<file path="src/rtl/store_write_buffer_pkg.sv">
// Shared definitions for the post-commit store write buffer.
// Contents:
//   WB_DEPTH, WB_BITS : buffer depth and its pointer width
//   SQ_BITS           : store-queue index width of the upstream queue
//   wb_entry_t        : one buffered quadword store {valid, addr[63:3], data}
//   wb_ptr_inc        : circular pointer increment (wraps modulo WB_DEPTH)
package store_write_buffer_pkg;

    localparam int WB_DEPTH = 4;
    localparam int WB_BITS  = 2;
    localparam int SQ_BITS  = 3;

    typedef struct packed {
        logic        valid;
        logic [60:0] addr;   // quadword address, byte address bits [63:3]
        logic [63:0] data;
    } wb_entry_t;

    function automatic logic [WB_BITS-1:0] wb_ptr_inc(input logic [WB_BITS-1:0] ptr);
        return ptr + WB_BITS'(1);
    endfunction

endpackage

</file>
<file path="src/rtl/wb_fwd_match.sv">
// Age-ordered store-to-load forwarding comparator.
// Entries are rotated so that position 0 is the head (oldest); a later match
// overrides an earlier one, and the incoming store overrides every buffer entry.
// Ports:
//   entries      : in  buffer contents
//   head         : in  index of the oldest entry
//   lookup_valid : in  probe valid; when low, hit/data are forced to 0
//   lookup_qaddr : in  probe quadword address
//   in_valid     : in  incoming store is being accepted this cycle
//   in_qaddr     : in  incoming store quadword address
//   in_data      : in  incoming store data
//   hit          : out youngest match found
//   data         : out data of youngest match, 0 when no hit
module wb_fwd_match
    import store_write_buffer_pkg::*;
(
    input  wb_entry_t [WB_DEPTH-1:0] entries,
    input  logic [WB_BITS-1:0]       head,
    input  logic                     lookup_valid,
    input  logic [60:0]              lookup_qaddr,
    input  logic                     in_valid,
    input  logic [60:0]              in_qaddr,
    input  logic [63:0]              in_data,
    output logic                     hit,
    output logic [63:0]              data
);

    wb_entry_t [WB_DEPTH-1:0] aged_s;

    // Rotate entries into oldest-first order
    always_comb begin
        for (int i = 0; i < WB_DEPTH; i++) begin
            aged_s[i] = entries[head + WB_BITS'(i)];
        end
    end

    // Youngest-wins priority match across buffer and incoming store
    always_comb begin
        hit  = 1'b0;
        data = 64'd0;
        if (lookup_valid) begin
            for (int i = 0; i < WB_DEPTH; i++) begin
                if (aged_s[i].valid && (aged_s[i].addr == lookup_qaddr)) begin
                    hit  = 1'b1;
                    data = aged_s[i].data;
                end else begin
                    hit  = hit;
                    data = data;
                end
            end
            if (in_valid && (in_qaddr == lookup_qaddr)) begin
                hit  = 1'b1;
                data = in_data;
            end else begin
                hit  = hit;
                data = data;
            end
        end else begin
            hit  = 1'b0;
            data = 64'd0;
        end
    end

endmodule

</file>
<file path="src/rtl/store_write_buffer.sv">
// Post-commit store write buffer between the store queue and the D-cache.
// Accepts one committed quadword store per cycle, coalesces into the youngest
// non-head entry, drains in order to the D-cache write port and forwards
// buffered or incoming store data to load probes.
// Ports:
//   clock, reset                 : clock, async active-high reset
//   sq_store_request/addr/data   : in  committed store from the store queue
//   sq_store_success             : out store accepted this cycle (combinational)
//   dc_wr_request/addr/data      : out head entry write to the D-cache
//   dc_wr_ack                    : in  D-cache accepted the write
//   ld_lookup_valid/addr         : in  load forwarding probe
//   ld_fwd_hit/data              : out forwarding result (combinational)
//   wb_count, wb_empty, wb_full  : out occupancy status
module store_write_buffer
    import store_write_buffer_pkg::*;
(
    input  logic               clock,
    input  logic               reset,
    input  logic               sq_store_request,
    input  logic [63:0]        sq_store_addr,
    input  logic [63:0]        sq_store_data,
    output logic               sq_store_success,
    output logic               dc_wr_request,
    output logic [63:0]        dc_wr_addr,
    output logic [63:0]        dc_wr_data,
    input  logic               dc_wr_ack,
    input  logic               ld_lookup_valid,
    input  logic [63:0]        ld_lookup_addr,
    output logic               ld_fwd_hit,
    output logic [63:0]        ld_fwd_data,
    output logic [WB_BITS:0]   wb_count,
    output logic               wb_empty,
    output logic               wb_full
);

    wb_entry_t [WB_DEPTH-1:0] entries_q, entries_d;
    logic [WB_BITS-1:0]       head_q, head_d, tail_q, tail_d;
    logic [WB_BITS-1:0]       tail_m1_s;
    logic [WB_BITS:0]         count_q, count_d;
    logic                     empty_q, empty_d, full_q, full_d;
    logic                     coalesce_s, accept_s, alloc_s, drain_s;
    logic                     unused_s;

    assign tail_m1_s = tail_q - WB_BITS'(1);
    assign unused_s  = ^{sq_store_addr[2:0], ld_lookup_addr[2:0]};

    // Handshake decisions; acceptance never looks at dc_wr_ack
    always_comb begin
        // The head is excluded from merging because its data is under handshake.
        coalesce_s = sq_store_request && entries_q[tail_m1_s].valid &&
                     (entries_q[tail_m1_s].addr == sq_store_addr[63:3]) &&
                     (tail_m1_s != head_q);
        accept_s   = !reset && sq_store_request && (coalesce_s || !full_q);
        alloc_s    = accept_s && !coalesce_s;
        drain_s    = entries_q[head_q].valid && dc_wr_ack;
    end

    // FIFO next-state: drain at head, allocate at tail, merge into tail-1
    always_comb begin
        entries_d = entries_q;
        if (drain_s) begin
            entries_d[head_q].valid = 1'b0;
            head_d = wb_ptr_inc(head_q);
        end else begin
            head_d = head_q;
        end
        if (alloc_s) begin
            entries_d[tail_q].valid = 1'b1;
            entries_d[tail_q].addr  = sq_store_addr[63:3];
            entries_d[tail_q].data  = sq_store_data;
            tail_d = wb_ptr_inc(tail_q);
        end else begin
            tail_d = tail_q;
        end
        if (accept_s && coalesce_s) begin
            entries_d[tail_m1_s].data = sq_store_data;
        end else begin
            entries_d[tail_m1_s].data = entries_d[tail_m1_s].data;
        end
        count_d = count_q + (WB_BITS+1)'(alloc_s) - (WB_BITS+1)'(drain_s);
        full_d  = (count_d == (WB_BITS+1)'(WB_DEPTH));
        empty_d = (count_d == (WB_BITS+1)'(0));
    end

    // State registers
    always_ff @(posedge clock or posedge reset) begin
        if (reset) begin
            entries_q <= '0;
            head_q    <= '0;
            tail_q    <= '0;
            count_q   <= '0;
            empty_q   <= 1'b1;
            full_q    <= 1'b0;
        end else begin
            entries_q <= entries_d;
            head_q    <= head_d;
            tail_q    <= tail_d;
            count_q   <= count_d;
            empty_q   <= empty_d;
            full_q    <= full_d;
        end
    end

    assign sq_store_success = accept_s;
    assign dc_wr_request    = entries_q[head_q].valid;
    assign dc_wr_addr       = entries_q[head_q].valid ? {entries_q[head_q].addr, 3'b000} : 64'd0;
    assign dc_wr_data       = entries_q[head_q].valid ? entries_q[head_q].data : 64'd0;
    assign wb_count         = count_q;
    assign wb_empty         = empty_q;
    assign wb_full          = full_q;

    wb_fwd_match u_fwd (
        .entries      (entries_q),
        .head         (head_q),
        .lookup_valid (ld_lookup_valid),
        .lookup_qaddr (ld_lookup_addr[63:3]),
        .in_valid     (accept_s),
        .in_qaddr     (sq_store_addr[63:3]),
        .in_data      (sq_store_data),
        .hit          (ld_fwd_hit),
        .data         (ld_fwd_data)
    );

endmodule

</file>
<file path="config.mk">
export PLATFORM = asap7
export DESIGN_NAME = store_write_buffer
export DESIGN_NICKNAME = d
export VERILOG_FILES = /design/src/rtl/store_write_buffer_pkg.sv /design/src/rtl/wb_fwd_match.sv /design/src/rtl/store_write_buffer.sv
export SDC_FILE = /design/constraint.sdc
export NUM_CORES = 2
export LEC_CHECK = 0
export ABC_AREA = 1
export CAP_MARGIN = 25
export CORE_MARGIN = 0.75
export CORE_UTILIZATION = 45
export CORNER = BC
export CTS_CLUSTER_SIZE = 8
export DETAILED_ROUTE_END_ITERATION = 6
export DONT_BUFFER_PORTS = 1
export GPL_ROUTABILITY_DRIVEN = 1
export PLACE_DENSITY_LB_ADDON = 0.08
export SYNTH_ARGS = -nofsm -noshare
export SYNTH_HDL_FRONTEND = slang
export SYNTH_SLANG_ARGS = --single-unit
export TNS_END_PERCENT = 100
</file>
<file path="constraint.sdc">
# times in ps, capacitances in fF
create_clock -name clock -period 1430 [get_ports clock]
set_input_delay 71.5 -clock clock [delete_from_list [all_inputs] [get_ports clock]]
set_output_delay 71.5 -clock clock [all_outputs]
set_load 2 [all_outputs]
</file>
**Word level (Yosys, flattened, before mapping)**

Cells that the tools add are included.

- Register bits after elaboration: 513
- Input port bits: 197
- Output and inout bits: 200
- Word-level logic and storage cells: 107

- Add/subtract/negate cells: 7
- Magnitude comparators: 9
- Eq/ne operators: 8
- Muxes and demuxes: 45
- Reduce and logical (&&, ||, !) cells: 21

Operators by type and width:

| cell | number |
|---|---|
| $bwmux 504 | 6 |
| $bmux 126 s2 | 6 |
| $mux 504 | 3 |
| $demux 126 s2 | 5 |
| $mux 126 | 7 |
| $mux 64 | 11 |
| $eq 61x61->1 | 6 |
| $mux 125 | 1 |
| $lt 2x3->1 const B | 6 |
| $logic_and 1x1->1 | 16 |
| $ge 2x1->1 const B | 3 |
| $mux 1 | 6 |
| $add 2x1->2 const B | 2 |
| $add 2x2->2 const B | 2 |
| $add 3x1->3 | 1 |
| $eq 3x3->1 const B | 1 |
| $logic_not 1->1 | 3 |
| $logic_not 3->1 | 1 |
| $sub 3x1->3 | 1 |
| $ne 2x2->1 | 1 |
| $sub 2x1->2 const B | 1 |
| $logic_or 1x1->1 | 1 |

**Logic depth before layout (Yosys ltp)**

- Depth in word-level cells: 14
- Mapped depth: 24
- Mapped depth without buffers: 22

**Cells and area by module**

Synthesis repeated with hierarchy kept, for this count alone.

- Cells, all modules: 10082
- Area, all modules: 1083.075 um^2

By module, submodules not included:

| module | times used | cells each | area each (um^2) | sequential area each (um^2) |
|---|---|---|---|---|
| wb_fwd_match | 1 | 6208 | 584.235 | 0.000 |
| store_write_buffer | 1 | 3874 | 498.840 | 194.468 |

**Worst setup path after synthesis**

OpenSTA, ideal clock, no wires.

- Path kind: input-to-reg
- Start point: input port reset
- End point: register empty_q (netlist: wb_empty)
- Library setup time: 15.0 ps
- Arrival: 1520.2 ps
- Required time: 1415.0 ps
- Path slack: -105.2 ps
- Stages on the path: 13
- Buffers on the path: 1
- Path through: INVx1 -> AND3x1 -> INVx1 -> AOI21x1 -> BUFx3 -> NAND2x1 -> AOI21x1 -> INVx1 -> FAx1 -> XOR2x2 -> XOR2x2 -> INVx1 -> NOR2x1

- Longest elaborated chain between the ends: 7

Ends and longest elaborated chain:

| what | RTL line | source |
|---|---|---|
| from (decl) | store_write_buffer.sv:18 | `input logic reset,` |
| $logic_not 1->1 (no line) | -- |  |
| $logic_and 1x1->1 (2 in series) | store_write_buffer.sv:53 | `accept_s = !reset && sq_store_request && (coalesce_s \|\| !full_q);` |
| $logic_and 1x1->1 | store_write_buffer.sv:54 | `alloc_s = accept_s && !coalesce_s;` |
| $add 3x1->3 | store_write_buffer.sv:80 | `count_d = count_q + (WB_BITS+1)'(alloc_s) - (WB_BITS+1)'(drain_s);` |
| $sub 3x1->3 | store_write_buffer.sv:80 |  |
| net count_d[2] | store_write_buffer.sv:39 | `logic [WB_BITS:0] count_q, count_d;` |
| $logic_not 3->1 | store_write_buffer.sv:82 | `empty_d = (count_d == (WB_BITS+1)'(0));` |
| net empty_d | store_write_buffer.sv:40 | `logic empty_q, empty_d, full_q, full_d;` |
| to (signal assigned) | store_write_buffer.sv:99 | `empty_q <= empty_d;` |
| to (decl) | store_write_buffer.sv:40 |  |

The timed path passes the listed nets, and every way through them passes these cells.
A chain may end at the register's enable or synchronous reset.

**Worst setup path in the final report**

- Start point: register head_q[0]
- End point: output port ld_fwd_data[54]

- Longest elaborated chain between the ends: 10
- Elaborated cells on any way between the ends: 30
- Those cells by class: add/sub: 3; eq/ne: 5; mux: 14; reduce/logical: 8

Ends and longest elaborated chain:

| what | RTL line | source |
|---|---|---|
| from (decl) | store_write_buffer.sv:37 | `logic [WB_BITS-1:0] head_q, head_d, tail_q, tail_d;` |
| from (signal assigned) | store_write_buffer.sv:89 | `head_q <= '0;` |
| from (signal assigned) | store_write_buffer.sv:96 | `head_q <= head_d;` |
| $add 2x1->2 / $bmux 126 s2 (equally long branches) | wb_fwd_match.sv:33 | `aged_s[i] = entries[head + WB_BITS'(i)];` |
| $bmux 126 s2 / $mux 126 (equally long branches) | -- |  |
| $mux 126 (implied by the code) / $eq 61x61->1 (equally long branches) | wb_fwd_match.sv:33, wb_fwd_match.sv:43 |  |
| $eq 61x61->1 / $logic_and 1x1->1 (equally long branches) | wb_fwd_match.sv:43 | `if (aged_s[i].valid && (aged_s[i].addr == lookup_qaddr)) begin` |
| $logic_and 1x1->1 / $mux 64 (equally long branches) | wb_fwd_match.sv:43 |  |
| $mux 64 (3 in series) | wb_fwd_match.sv:43 |  |
| $mux 64 (*) | wb_fwd_match.sv:51 | `if (in_valid && (in_qaddr == lookup_qaddr)) begin` |
| $mux 64 (*) | wb_fwd_match.sv:41 | `if (lookup_valid) begin` |
| to (decl) | store_write_buffer.sv:30 | `output logic [63:0] ld_fwd_data,` |

Every way passes the cells marked *; elsewhere a longest branch is shown, timed or not. The select of a mux whose other input is x is not followed.

==> summary.txt <==
Yosys
  • Synth async-reset ratio: 100%
  • Cell Area, Synth: just under 900 sq um
  • Register area share after synthesis: 21.9%
  • Largest area contributor in the netlist: DFFASRHQNx1
  • Post-synthesis register bit count: a little over 500
  • Share of the synthesized area in the top cell type: 21.9%
  • Synth warnings: 1
  • Top FF cell, synth: DFFASRHQNx1
  • Syn Inst Count: 7878
  • Syn Area/Cell: ~0.11 sq um
  • Netlist cell types: 37
  • Top cells by area, synth: DFFASRHQNx1 (22%), NAND2x1 (15%), NOR2x1 (12%)

Worst setup path
  • CP Max Fanout: 93
  • Crit path cell chain: BUFx6f -> BUFx6f -> BUFx16f -> BUFx3 -> NAND2x1 -> OAI21x1 -> NOR2x1 -> NOR2x1 -> XOR2x2 -> NAND2x1 -> NOR2x1 -> NAND2x1 -> NOR2x1 -> NAND2x1 -> NOR2x2 -> BUFx3 -> AOI21x1 -> AOI21x1 -> NOR2x1 -> NOR2x1
  • R2R setup slack: about 530 ps
  • Critical path class: flip-flop to output pin
  • Crit end category: output pin
  • Max stage delay on crit path: 112 ps
  • CP most frequent cell: NOR2x1
  • Worst endpoint required time: 1359 ps
  • Critical path startpoint category: flip-flop
  • R2R Path Start: tail_q[1]
  • Reg2reg end: entries_q[424]
  • Worst Path Arrival: 1046 ps
  • CP max stage cell: DFFASRHQNx1
  • Worst Reg-to-Reg Cells: 21

Drt
  • Routed length on M3: 16300 microns
  • Final ANT Viol Nets: 0
  • Vias/cell: around 8.4
  • Per-cell routed wire length: approximately 3.7 microns
  • Vias: 71700
  • 1st-iter DRT viols: 1136
  • M4 routed WL: 3340 microns
  • DRC: 0
  • Post-Route WL: 31500 microns
  • Wl on M2: between 10000 and 15000 microns
  • First-pass DRT Iterations: 5

Min path
  • Hold WC Path Type: input pin to flip-flop
  • Hold Path End: entries_q[344]
  • Hold depth: 3
  • Hold Crit Start: sq_store_addr[31]

Run status
  • Status: complete, but fails checks
  • Failing checks: slew limit

STA
  • Worst clock skew: 13.6 ps
  • Actual slew at the worst max-slew pin: between 300 and 400 ps
  • Setup TNS: 0 ps
  • RSZ-0062 raised after global routing: false
  • F_max: ~900 MHz
  • Worst rel slew slack: -5.03%
  • Final worst path period need: 1118 ps
  • Period utilization: between 70% and 80%
  • Hold Slack: 13.8 ps
  • Hold Vio Cnt, Final: 0
  • Setup Viol. Count Final: 0
  • Pins over their slew limit: between 50 and 60

Global route
  • First-pass GRT wire length: 42900 microns
  • Aggregate global routing overflow: 0
  • Largest net degree at the start of global routing: between 100 and 150
  • Total GRT Usage: roughly 18%
  • Vias in the first global route: 60200

Die
  • Die area: approximately 2100 sq um
  • # rows: 164
  • Die height: 45.9 microns
  • I/O pin cnt: roughly 400
  • Chip Width: approximately 46 microns
  • Initial Util: 45.2%
  • Core area: around 2000 sq um

Cells and area
  • FILL cells: 11200
  • Commonest non-fill, non-tap cell in the layout: NAND2x1
  • Share of cells above drive strength 1: 16.8%
  • Fin nets: approximately 8400
  • # diodes: 0
  • Core Util, Final: 47.7%
  • Finished layout cell area: between 900 and 1000 sq um
  • Most frequent cells in the layout: NAND2x1 (1537), NOR2x1 (1200), OAI21x1 (861)
  • Synthesis-to-finish area growth: 5.67%

Placed design
  • RePlAce Congestion: 0.672
  • Hpwl dp: between 20000 and 25000 microns
  • # port buffers: 0
  • Placed Area: 882 sq um

CTS
  • Clock-pin slew on the worst setup and hold paths: 9 ps
  • Clock Path Buffers: 3
  • Skew-Pair Late Insertion Delay: 85 ps
  • Root buffer cell: BUFx16f
  • Setup bufs post-CTS: 0
  • H-tree Lvls: 3
  • CTS tree: done
  • TritonCTS sink count: 513
  • CTS Buf Count: 74

Pwr
  • Tot Pwr: 7.99 mW
  • Power density over cell area: 8510 nW/um^2
  • Worst VDD drop: about 3000 uV
  • Leak pwr: 549 nW

Run
  • Max-cap viol count: 0
==> Yosys cell counts, types with 6 or more instances <==
cell type    count
BUFx3           45
INVx1          547
AND3x1          23
NOR2x1        1209
XOR2x2         130
AOI211x1         6
NAND3x1        273
OAI21x1        861
NOR3x1         103
NAND2x1       1544
OA21x2         140
OR2x2           21
BUFx2          638
OR4x1           10
AO21x1         711
OAI22x1         38
AND2x2         563
AOI21x1        432
DFFASRHQNx1    513
AOI22x1         24
XNOR2x2          9
==> sequential cells by signal, summed over array words and instances (netlist names) <==
signal	count
entries_q	504
wb_count	3
head_q	2
tail_q	2
wb_empty	1
wb_full	1
==> worst max path at each step <==
stage               startpoint              end  slack, ps  depth (start not counted)
CTS                  head_q[0]  ld_fwd_data[38]        436                         21
floorplan                reset         wb_empty        508                         13
global placement     head_q[0]  ld_fwd_data[61]        549                         21
global route         head_q[0]  ld_fwd_data[19]        321                         21
detailed placement   head_q[0]  ld_fwd_data[38]        546                         20
finish               head_q[0]  ld_fwd_data[54]        312                         20
==> cell type report <==
type                    count  area, sq um  share of cell area [%]
tie cells                 516         22.6                    2.40
well taps                 411         12.0                    1.28
repair buffers            379         32.2                    3.43
clock buffers              76         31.8                    3.39
inverters                 553         24.6                    2.62
clock inverters             7         2.43                   0.259
multi-input cells        6116          618                    65.9
flip-flops and latches    513          194                    20.7
==> where the power goes <==
| part | total [mW] | switching (mW) | leakage [nW] | internal (mW) |
|---|---|---|---|---|
| sequential | 1.31 | 0.377 | 60.0 | 0.934 |
| combinational | 5.70 | 3.47 | 455 | 2.23 |
| clock | 0.971 | 0.289 | 34.6 | 0.682 |
| total | 7.99 | 4.14 | 549 | 3.85 |
==> stage by stage <==
step / worst slack (ps) / std cells
after floorplan: 508 / 8392
after global placement: 549 / 8197
after detailed placement: 546 / 8200
after CTS: 436 / 8567
after global routing: 321 / 8571
final: 312 / 8571
==> metal layers <==
metal	GRT usage, %	share of wire (%)
M7	0	0.025
M6	0	0.0032
M5	5.33	4.8
M4	4.67	11
M3	38.5	52
M2	36.3	33
==> what timing repair did <==
item | in CTS | in global routing
hold buffers | 284 | 0
setup endpoints to repair | 0 | 0
resized for setup | 0 | 0
endpoints found under the hold margin | 441 | 0
==> worst max-delay path: cells and delay by family, from the launching register on <==
family	cells	cell delay, ps
AND/OR/NAND/NOR	11	199
flip-flops	1	112
XOR/XNOR	1	26
AO/OA/AOI/OAI	3	63
buffers and inverters	5	260
==> cells by family after synthesis <==
kind of cell / synth area share [%]
AND/OR/NAND/NOR: 40.2
AO/OA/AOI/OAI: 26.7
buffers and inverters: 8.58
flip-flops: 21.9
XOR/XNOR: 2.51
other: 0.00985
adder cells (fa/ha/maj): 0.0230
Power figures use the tool's default switching activity.
